[src/rtl/store_merge_unit.sv]
// Store-side memory interface: executes sd/sw/sh/sb against a 64-bit memory
// without byte enables. Sub-doubleword stores read the aligned doubleword,
// merge the store bytes into their little-endian lanes and write it back.
module store_merge_unit #(
   parameter int unsigned READ_LAT = 2
) (
   input  logic        clk,
   input  logic        reset,
   input  logic        start,
   input  logic [31:0] inst,
   input  logic [63:0] addr,
   input  logic [63:0] rs2_data,
   input  logic [63:0] mem_rdata,
   output logic [63:0] mem_addr,
   output logic [63:0] mem_wdata,
   output logic        mem_wr,
   output logic        busy,
   output logic        done,
   output logic        err
);

   localparam int unsigned XLEN  = 64;
   localparam int unsigned CNT_W = 4;

   localparam logic [6:0] OP_STORE = 7'b0100011;
   localparam logic [2:0] F3_SB    = 3'b000;
   localparam logic [2:0] F3_SH    = 3'b001;
   localparam logic [2:0] F3_SW    = 3'b010;
   localparam logic [2:0] F3_SD    = 3'b011;

   typedef enum logic [2:0] {
      S_IDLE,
      S_READ,
      S_WRITE,
      S_DONE,
      S_FAULT
   } state_t;

   state_t            state;
   logic [2:0]        funct3_q;
   logic [XLEN-1:0]   addr_q;
   logic [XLEN-1:0]   rs2_q;
   logic [CNT_W-1:0]  cnt;
   logic              fault_c;
   logic [XLEN-1:0]   merged_c;

   // Only opcode and funct3 fields of the instruction matter here.
   logic unused_inst_bits;
   assign unused_inst_bits = ^{inst[31:15], inst[11:7]};

   // Memory is addressed by aligned doubleword of the latched address.
   assign mem_addr = {addr_q[XLEN-1:3], 3'b000};

   // Replace the addressed lane(s) of the old doubleword with store data.
   function automatic logic [XLEN-1:0] merge_lanes(input logic [2:0]      f3,
                                                    input logic [2:0]      lane,
                                                    input logic [XLEN-1:0] old,
                                                    input logic [XLEN-1:0] src);
      logic [XLEN-1:0] m;
      m = old;
      case (f3)
         F3_SB:   m[{lane, 3'b000} +: 8]          = src[7:0];
         F3_SH:   m[{lane[2:1], 4'b0000} +: 16]   = src[15:0];
         F3_SW:   m[{lane[2], 5'b00000} +: 32]    = src[31:0];
         default: m                               = src;
      endcase
      return m;
   endfunction

   // Classify an incoming request: illegal opcode/funct3 or misaligned address.
   always_comb begin
      fault_c = 1'b0;
      if (inst[6:0] != OP_STORE) begin
         fault_c = 1'b1;
      end else begin
         case (inst[14:12])
            F3_SB:   fault_c = 1'b0;
            F3_SH:   fault_c = addr[0];
            F3_SW:   fault_c = |addr[1:0];
            F3_SD:   fault_c = |addr[2:0];
            default: fault_c = 1'b1;
         endcase
      end
   end

   // Merge uses the read data present on the final READ cycle.
   always_comb begin
      merged_c = merge_lanes(funct3_q, addr_q[2:0], mem_rdata, rs2_q);
   end

   // Sequencer with registered strobes so mem_wr/done/err are glitch-free.
   always_ff @(posedge clk or posedge reset) begin
      if (reset) begin
         state     <= S_IDLE;
         funct3_q  <= '0;
         addr_q    <= '0;
         rs2_q     <= '0;
         cnt       <= '0;
         mem_wdata <= '0;
         mem_wr    <= 1'b0;
         busy      <= 1'b0;
         done      <= 1'b0;
         err       <= 1'b0;
      end else begin
         mem_wr <= 1'b0;
         done   <= 1'b0;
         err    <= 1'b0;
         case (state)
            S_IDLE: begin
               if (start) begin
                  funct3_q <= inst[14:12];
                  addr_q   <= addr;
                  rs2_q    <= rs2_data;
                  busy     <= 1'b1;
                  if (fault_c) begin
                     state <= S_FAULT;
                     done  <= 1'b1;
                     err   <= 1'b1;
                  end else if (inst[14:12] == F3_SD) begin
                     state     <= S_WRITE;
                     mem_wdata <= rs2_data;
                     mem_wr    <= 1'b1;
                  end else begin
                     state <= S_READ;
                     cnt   <= CNT_W'(READ_LAT - 1);
                  end
               end
            end
            S_READ: begin
               if (cnt == '0) begin
                  state     <= S_WRITE;
                  mem_wdata <= merged_c;
                  mem_wr    <= 1'b1;
               end else begin
                  cnt <= cnt - 1'b1;
               end
            end
            S_WRITE: begin
               state <= S_DONE;
               done  <= 1'b1;
            end
            S_DONE, S_FAULT: begin
               state <= S_IDLE;
               busy  <= 1'b0;
            end
            default: begin
               state <= S_IDLE;
               busy  <= 1'b0;
            end
         endcase
      end
   end

endmodule

[config.mk]
export PLATFORM = asap7
export DESIGN_NAME = store_merge_unit
export DESIGN_NICKNAME = d
export VERILOG_FILES = /design/src/rtl/store_merge_unit.sv
export SDC_FILE = /design/constraint.sdc
export NUM_CORES = 1
export LEC_CHECK = 0
export ABC_AREA = 1
export BUFFER_PORTS_ARGS = -buffer_cell BUFx2_ASAP7_75t_R
export CORE_MARGIN = 0.5
export CORE_UTILIZATION = 55
export CORNER = TC
export CTS_CLUSTER_SIZE = 16
export DETAILED_ROUTE_END_ITERATION = 8
export GPL_TIMING_DRIVEN = 0
export HOLD_SLACK_MARGIN = 10.0
export PLACE_DENSITY = 0.82
export SYNTH_ARGS = -nofsm -noshare
export SYNTH_HDL_FRONTEND = slang
export SYNTH_SLANG_ARGS = --single-unit
export TNS_END_PERCENT = 5
[constraint.sdc]
# times in ps, capacitances in fF
create_clock -name clk -period 960 [get_ports clk]
set_input_delay 192 -clock clk [delete_from_list [all_inputs] [get_ports clk]]
set_output_delay 192 -clock clk [all_outputs]
set_load 2 [all_outputs]
Word level (Yosys, flattened, before mapping)
Cells that the tools add are included.

Word-level logic and storage cells: 80. Input port bits: 227. Register bits after elaboration: 206. Output and inout bits: 132.

Equality and inequality tests: 14. Multiplexer cells: 32. Bitwise gates (word level): 1. Shift-type cells: 6. Reductions and logical operators: 13. Add/sub/neg operators: 4.

Operators by type and width (number): two-way mux 64 bit (4); bitwise mux 64 bit (3); one-hot mux 64 bit (3 select lines) (1); one-hot mux 64 bit (2 select lines) (1); variable shift 16 x 8 -> 64 bit (first input constant) (1); variable shift 32 x 8 -> 64 bit (first input constant) (1); variable shift 8 x 8 -> 64 bit (first input constant) (1); indexed part select 16 x 8 -> 64 bit (1); indexed part select 32 x 8 -> 64 bit (1); indexed part select 8 x 8 -> 64 bit (1); negator 6 -> 8 bit (3); two-way mux 4 bit (4); equality test 3 x 2 -> 1 bit (second input constant) (4); inequality test 2 bit (second input constant) (6); AND reduction 5 bit (2); equality test 3 x 1 -> 1 bit (second input constant) (3); logical NOT 3 bit (3); two-way mux 1 bit (9); two-way mux 3 bit (3); one-hot mux 3 bit (3 select lines) (1); one-hot mux 4 bit (2 select lines) (1); inequality test 7 x 6 -> 1 bit (second input constant) (1); one-hot mux 1 bit (2 select lines) (3); AND reduction 2 bit (3); other kinds (8) (9).

Longest topological paths before layout
Gate-level depths: netlist of the first run.

Word-level depth: 6. Gate-level depth with buffers: 11. Gate-level depth less buffers: 8.

Worst setup path after synthesis of the first run
OpenSTA, ideal clock, no wires.

Kind: input to register. Start point: input port inst[14]. End point: register mem_wdata[58]. Setup time: 26.5 ps. Stages on the path: 10. Data required time: 933.5 ps. Arrival: 370.3 ps. Path slack: 563.2 ps. Cells stage by stage: INVx1 -> AND2x2 -> NAND3x1 -> INVx1 -> AOI21x1 -> BUFx3 -> BUFx4f -> BUFx4f -> OAI21x1 -> OAI21x1.

Longest elaborated chain between the ends: 5.

Ends and longest elaborated chain: from (decl) (RTL line 10) `input logic [31:0] inst,`; equality test 3 x 2 -> 1 bit (tied with other cells) (RTL line 76, 119); one-hot mux 1 bit (4 select lines) (RTL line 76) `case (inst[14:12])`; two-way mux 1 bit (RTL line 73) `if (inst[6:0] != OP_STORE) begin`; inequality test 2 bit (no line); AND reduction 5 bit (no line) (*); to (signal assigned) (RTL line 121) `mem_wdata <= rs2_data;`; to (signal assigned) (RTL line 132) `mem_wdata <= merged_c;`; to (decl) (RTL line 15) `output logic [63:0] mem_wdata,`.

Mark *: on every way between the ends. The rest lies on a longest branch, timed or not. A chain may end at the register's enable or synchronous reset.

Worst setup path in the final report of the first run
Start point: register addr_q[5]. End point: output port mem_addr[5].

RTL lines: from (decl) (RTL line 41) `logic [XLEN-1:0] addr_q;`; from (signal assigned) (RTL line 112) `addr_q <= addr;`; to (decl) (RTL line 14) `output logic [63:0] mem_addr,`.

No word-level cell between the ends.

==> results of run 1 <==
[per-stage QoR]
stage / instance area (sq um) / utilization / worst slack [ps]
after floorplan: 250 / - / 203
after global placement: 279 / 0.643 / 30.0
after detailed placement: 281 / 0.647 / 502
after CTS: 288 / 0.662 / 540
after global routing: 288 / 0.662 / 532
final: 288 / 0.662 / 545
[per-layer routing]
| layer | wire, microns | vias to the layer above | part of all wire |
|---|---|---|---|
| M7 | 0 | - | 0 |
| M6 | 3 | 0 | 0.00045 |
| M5 | 342 | 2 | 0.052 |
| M4 | 1070 | 298 | 0.16 |
| M3 | 3080 | 1770 | 0.47 |
| M2 | 2110 | 10400 | 0.32 |
| M1 | - | 7245 | - |
[worst max path at each step]
stage	from	depth (start not counted)	to	slack [ps]
2_1_floorplan	reset	1	addr_q[0]	203
3_3_place_gp	reset	2	mem_wdata[35]	30
3_5_place_dp	start	7	addr_q[51]	502
4_1_cts	addr_q[5]	3	mem_addr[5]	540
5_1_grt	addr_q[4]	3	mem_addr[4]	532
6_report	addr_q[5]	3	mem_addr[5]	545
[flip-flops by register name, summed over array words and instances (netlist names), 3 cells and up]
register and flops:
addr_q 64, cnt 4, funct3_q 3, mem_wdata 64
rs2_q 64, state 3
[placed cells by master (no fill, tap or decap), types with 11 or more instances in the layout]
cell type and instances:
NAND3x1 31, AO21x1 180, OR2x2 64, NOR2x1 246
BUFx3 25, BUFx2 501, TIEHIx1 206, AND2x2 33
DFFASRHQNx1 206, NAND2x1 237, AND3x1 11, BUFx8 29
OAI21x1 363, OA21x2 13, AOI21x1 96, INVx1 294
[final cells by class]
| type | instances | area, sq um |
|---|---|---|
| Buffer | 204 | 17.4 |
| Clock buffer | 43 | 6.31 |
| Clock inverter | 3 | 0.233 |
| Fill cell | 2345 | 147 |
| Inverter | 301 | 13.4 |
| Multi-Input combinational cell | 1311 | 132 |
| Sequential cell | 206 | 78.1 |
| Tap cell | 154 | 4.49 |
| Tie cell | 209 | 9.14 |
| Timing Repair Buffer | 337 | 26.0 |
[cells by family after synthesis]
| family | after synthesis | synth area share |
|---|---|---|
| AOI/OAI and AO/OA | 659 | 0.297 |
| and+or+nand+nor | 652 | 0.252 |
| buffers and inverters | 505 | 0.128 |
| DFF | 206 | 0.324 |
| other | 2 | 0.000362 |
[power by group through the flow]
stage	clock network, mW	logic, mW	registers, mW
after global routing	0.226	1.56	0.528
after CTS	0.216	1.49	0.522
after floorplan	0	1.22	0.506
after global placement	0	1.47	0.528
after detailed placement	0	1.49	0.525
final	0.215	1.51	0.523
==> impl_metrics.ini, run 1 <==
[outcome]
status = finished, final reports clean

[timing]
finalCritPeriodShare = 0.432
finalHoldViolCount = 0
max_freq_mhz = 2410
worst_pin_slew_ps = 140
clock_skew_ps = 7.28
finalSetupViolCount = 0
drv_slew = 0
relSlewSlack = 0.564
setup_tns_ps = 0
hold_ws_ps = 55.6
period_minus_slack_ps = 415
grt_setup_unrepaired = no

[critical_path]
r2r_slack_ps = 620
slowest_delay_ps = 66
r2r_cells = 6
worstPathMaxFanout = 2
critPathSlowestCell = DFFASRHQNx1
cp-end-kind = output port
path_cells = INVx1 > BUFx2 > BUFx2
startpoint_type = flip-flop
path_delay_family = flip-flops
cp_common_cell = BUFx2
critPathRequiredTime_ps = 768
worstSetupPathType = flip-flop to output port
worstPathArrival_ps = 223
reg2reg_from = state[0]
path_buf_inv = 3
worstReg2RegEnd = rs2_q[44]

[placed_design]
io_buffer_count = 333
place_congestion = 0.688
dp.cells = 2722
dp_hpwl_microns = 5410

[clock_tree]
htreeDepth = 1
cts_setup_buffers = 0
cts_tree = built
clkTransAtPathRegs_ps = 16
post_cts_resized = 0
root_buffer = BUFx4
clock_path_buffers = 3
numCtsBuffers = 26
clkLatencyLatePin_ps = 101
clkSinkCount = 206
hold_buffers = 0

[logic_synthesis]
ys.flop_type = DFFASRHQNx1
synth_sequential_area_ratio = 0.324
ys_warn_count = 1
async_flop_share = 1.00
ys_types = 30
synth_common_cells = OAI21x1 (363), INVx1 (295), NOR2x1 (246)
netlist_area_sq_um = 241
ys_seq_elements = 206
yosys.area.top_type = DFFASRHQNx1
yosysMostFrequentCell = OAI21x1
yosysTopAreaCellShare = 0.324
synth_area_leaders = DFFASRHQNx1 (32%), OAI21x1 (18%), NOR2x1 (8.9%)
syn-mean-instance-area_sq_um = 0.119
postSynthCellCount = 2024

[power]
switching_power_mw = 1.14
p_comb_frac = 0.671
power.internal_mw = 1.11
clkPwrFrac = 0.096
ir_worst_vdd_uv = 2540
p_per_area_nw_per_um2 = 7800
p_leak_nw = 197
switching_share = 0.506
fin_total_pwr_mw = 2.24
seq_power_share = 0.233

[run]
drv_cap = 0

[grt]
m3_usage = 0.323
gr-usage-m4 = 0.0635
grt_max_degree = 55
grt_pass1_vias = 18100
grt_first_pass_wirelength_microns = 9860
grt.busiest_layer = M2
grt_overflow = 0
m2_usage = 0.372
track_usage = 0.164

[floorplan]
core-area_sq_um = 434
initial_core_util = 0.556
dieArea_sq_um = 482
io_pins = 359
die_y_microns = 21.9
die_w_microns = 21.9
fp-row-count = 77

[layout]
layout-drive-gt1-share = 0.273
antenna_cells = 0
fin_nets = 2823
area_delta_synth_final_pct = 19.1
stdcell_count = 2768

[worst_hold_path]
min_path_type = flip-flop to flip-flop
hp-start = cnt[3]
hold_depth = 1
min_to = cnt[3]

[routing]
drt_iter0_drc = 364
drc = 0
wl_per_cell_microns = 2.39
via_count = 19700
dr.pass1.iters = 6
wl_microns = 6610
viasPerCell = 7.13
postRouteAntennaNets = 0
Power figures use the tool's default switching activity.
==> run 2: changes to the inputs <==
==> constraint.sdc (replaced) <==
# times in ps, capacitances in fF
create_clock -name clk -period 391 [get_ports clk]
set_input_delay 78.2 -clock clk [delete_from_list [all_inputs] [get_ports clk]]
set_output_delay 78.2 -clock clk [all_outputs]
set_load 2 [all_outputs]
==> run 2 against run 1 <==
Register-to-register slack lost 570 ps. Largest cell class unchanged. Hold slack lost 41 ps. Utilization grew 3.7 points. First-iteration DRC count grew 8.5%. Die area is the same. Critical path depth grew 3. Count of clock-buffer cells in the layout is the same. Critical path type is now flip-flop to flip-flop. Clock power grew to 2.6 times the previous value. Critical endpoint is now addr_q[61]. Via count grew 8.9%.
==> impl_metrics.ini, run 2 (same netlist as run 1, synthesis figures left out) <==
[outcome]
status = finished, final reports clean

[placed_design]
dp_hpwl_microns = 5380
dp.cells = 2720
placed_area_sq_um = 280
io_buffer_count = 333
pre_cts_ws_ps = 46.2
place_congestion = 0.691

[critical_path]
critPathRequiredTime_ps = 471
reg2reg_from = state[0]
r2r_cells = 6
worstReg2RegEnd = addr_q[61]
worstPathArrival_ps = 424
worstPathMaxFanout = 10
r2r_slack_ps = 47
startpoint_type = flip-flop
cp-end-kind = flip-flop
worstSetupPathType = flip-flop to flip-flop

[run]
drv_cap = 0

[worst_hold_path]
min_path_type = input pin to flip-flop
hold_depth = 3
min_to = rs2_q[37]
hp-start = rs2_data[37]

[layout]
final_cell_mix = BUFx2 (730), OAI21x1 (363), INVx1 (294)
final_cell_area_sq_um = 304
fin_nets = 3051
reg_top3 = addr_q (64), mem_wdata (64), rs2_q (64)
area_delta_synth_final_pct = 25.8
antenna_cells = 0
layout-drive-gt1-share = 0.331
final_util = 0.699
stdcell_count = 2996
final_common_cell = BUFx2
fillers = 2117

[grt]
grt_first_pass_wirelength_microns = 10600
grt_overflow = 0
grt_pass1_vias = 19300
grt_max_degree = 75
track_usage = 0.176

[timing]
finalCritPeriodShare = 0.879
setup_slack_ps = 47.4
worst_pin_slew_ps = 185
relSlewSlack = 0.420
clock_skew_ps = 10.1
drv_slew = 0
finalHoldViolCount = 0
max_freq_mhz = 2910
finalSetupViolCount = 0
grt_setup_unrepaired = no
period_minus_slack_ps = 344

[clock_tree]
clock_path_buffers = 3
root_buffer = BUFx4
cts_tree = built
clkTransAtPathRegs_ps = 16
clkSinkCount = 206
htreeDepth = 1
clkLatencyLatePin_ps = 104
numCtsBuffers = 25

[routing]
viasPerCell = 7.18
wl_per_cell_microns = 2.43
drt_iter0_drc = 395
postRouteAntennaNets = 0
via_count = 21500
dr.pass1.iters = 6
drc = 0
wl_microns = 7280

[power]
p_leak_nw = 212
fin_total_pwr_mw = 5.62
seq_power_share = 0.231
p_per_area_nw_per_um2 = 18500
clkPwrFrac = 0.098
ir_worst_vdd_uv = 6440
p_comb_frac = 0.671
switching_power_mw = 2.86
power.internal_mw = 2.76
switching_share = 0.508

[floorplan]
core-area_sq_um = 434
io_pins = 359
die_w_microns = 21.9
fp-row-count = 77
dieArea_sq_um = 482
initial_core_util = 0.556
die_y_microns = 21.9
-- run 2: critical path, stage by stage (launching register included) --
cell and delay (ps):
DFFASRHQNx1 81, NAND3x2 29, NOR2x1 18, BUFx2 46, BUFx2 57, BUFx2 48, AO21x1 27
-- run 2: worst max path at each step --
stage                 end  startpoint  cells after the start
6_report       addr_q[61]    state[0]                      6
5_1_grt         rs2_q[63]    state[0]                      6
4_1_cts          rs2_q[2]    state[0]                      6
3_5_place_dp   addr_q[51]       start                      7
3_3_place_gp    rs2_q[34]       reset                      2
2_1_floorplan   addr_q[0]       reset                      1
-- run 2: through the flow --
step | hold slack (ps) | setup TNS, ps
2_1_floorplan | 53.6 | 0
3_3_place_gp | 55.6 | -11203
3_5_place_dp | 57.6 | 0
4_1_cts | 10.0 | 0
5_1_grt | 10.1 | 0
6_report | 14.7 | 0
-- run 2: cell type report --
class | count | area, sq um | share of cell area
Sequential cell | 206 | 78.1 | 0.257
Tie cell | 209 | 9.14 | 0.0301
Timing Repair Buffer | 566 | 42.0 | 0.138
Clock inverter | 2 | 0.146 | 0.000480
Clock buffer | 43 | 6.60 | 0.0217
Buffer | 204 | 17.4 | 0.0572
Tap cell | 154 | 4.49 | 0.0148
Inverter | 301 | 13.5 | 0.0444
Multi-Input combinational cell | 1311 | 132 | 0.436
-- run 2: layer usage --
metal  vias to the layer above  track usage  wire [microns]
M1                        7701            -               -
M2                       11300        0.391            2210
M3                        2175        0.360            3540
M4                         305       0.0569            1170
M5                           6       0.0529             351
M6                           2            0               2
M7                           -      0.00129               5
-- run 2: what timing repair did --
| item | CTS | global route |
|---|---|---|
| gates resized for setup | 0 | 0 |
| setup endpoints to repair | 0 | 0 |
| setup buffers | 0 | 0 |
| hold buffers | 183 | 48 |
| endpoints found under the hold margin | 196 | 49 |
-- run 2: power groups by stage --
| stage | Sequential, mW | Clock, mW | Combinational (mW) |
|---|---|---|---|
| 2_1_floorplan | 1.24 | 0 | 3.00 |
| 3_3_place_gp | 1.29 | 0 | 3.61 |
| 5_1_grt | 1.30 | 0.573 | 3.90 |
| 6_report | 1.30 | 0.551 | 3.77 |
| 3_5_place_dp | 1.29 | 0 | 3.65 |
| 4_1_cts | 1.28 | 0.548 | 3.69 |
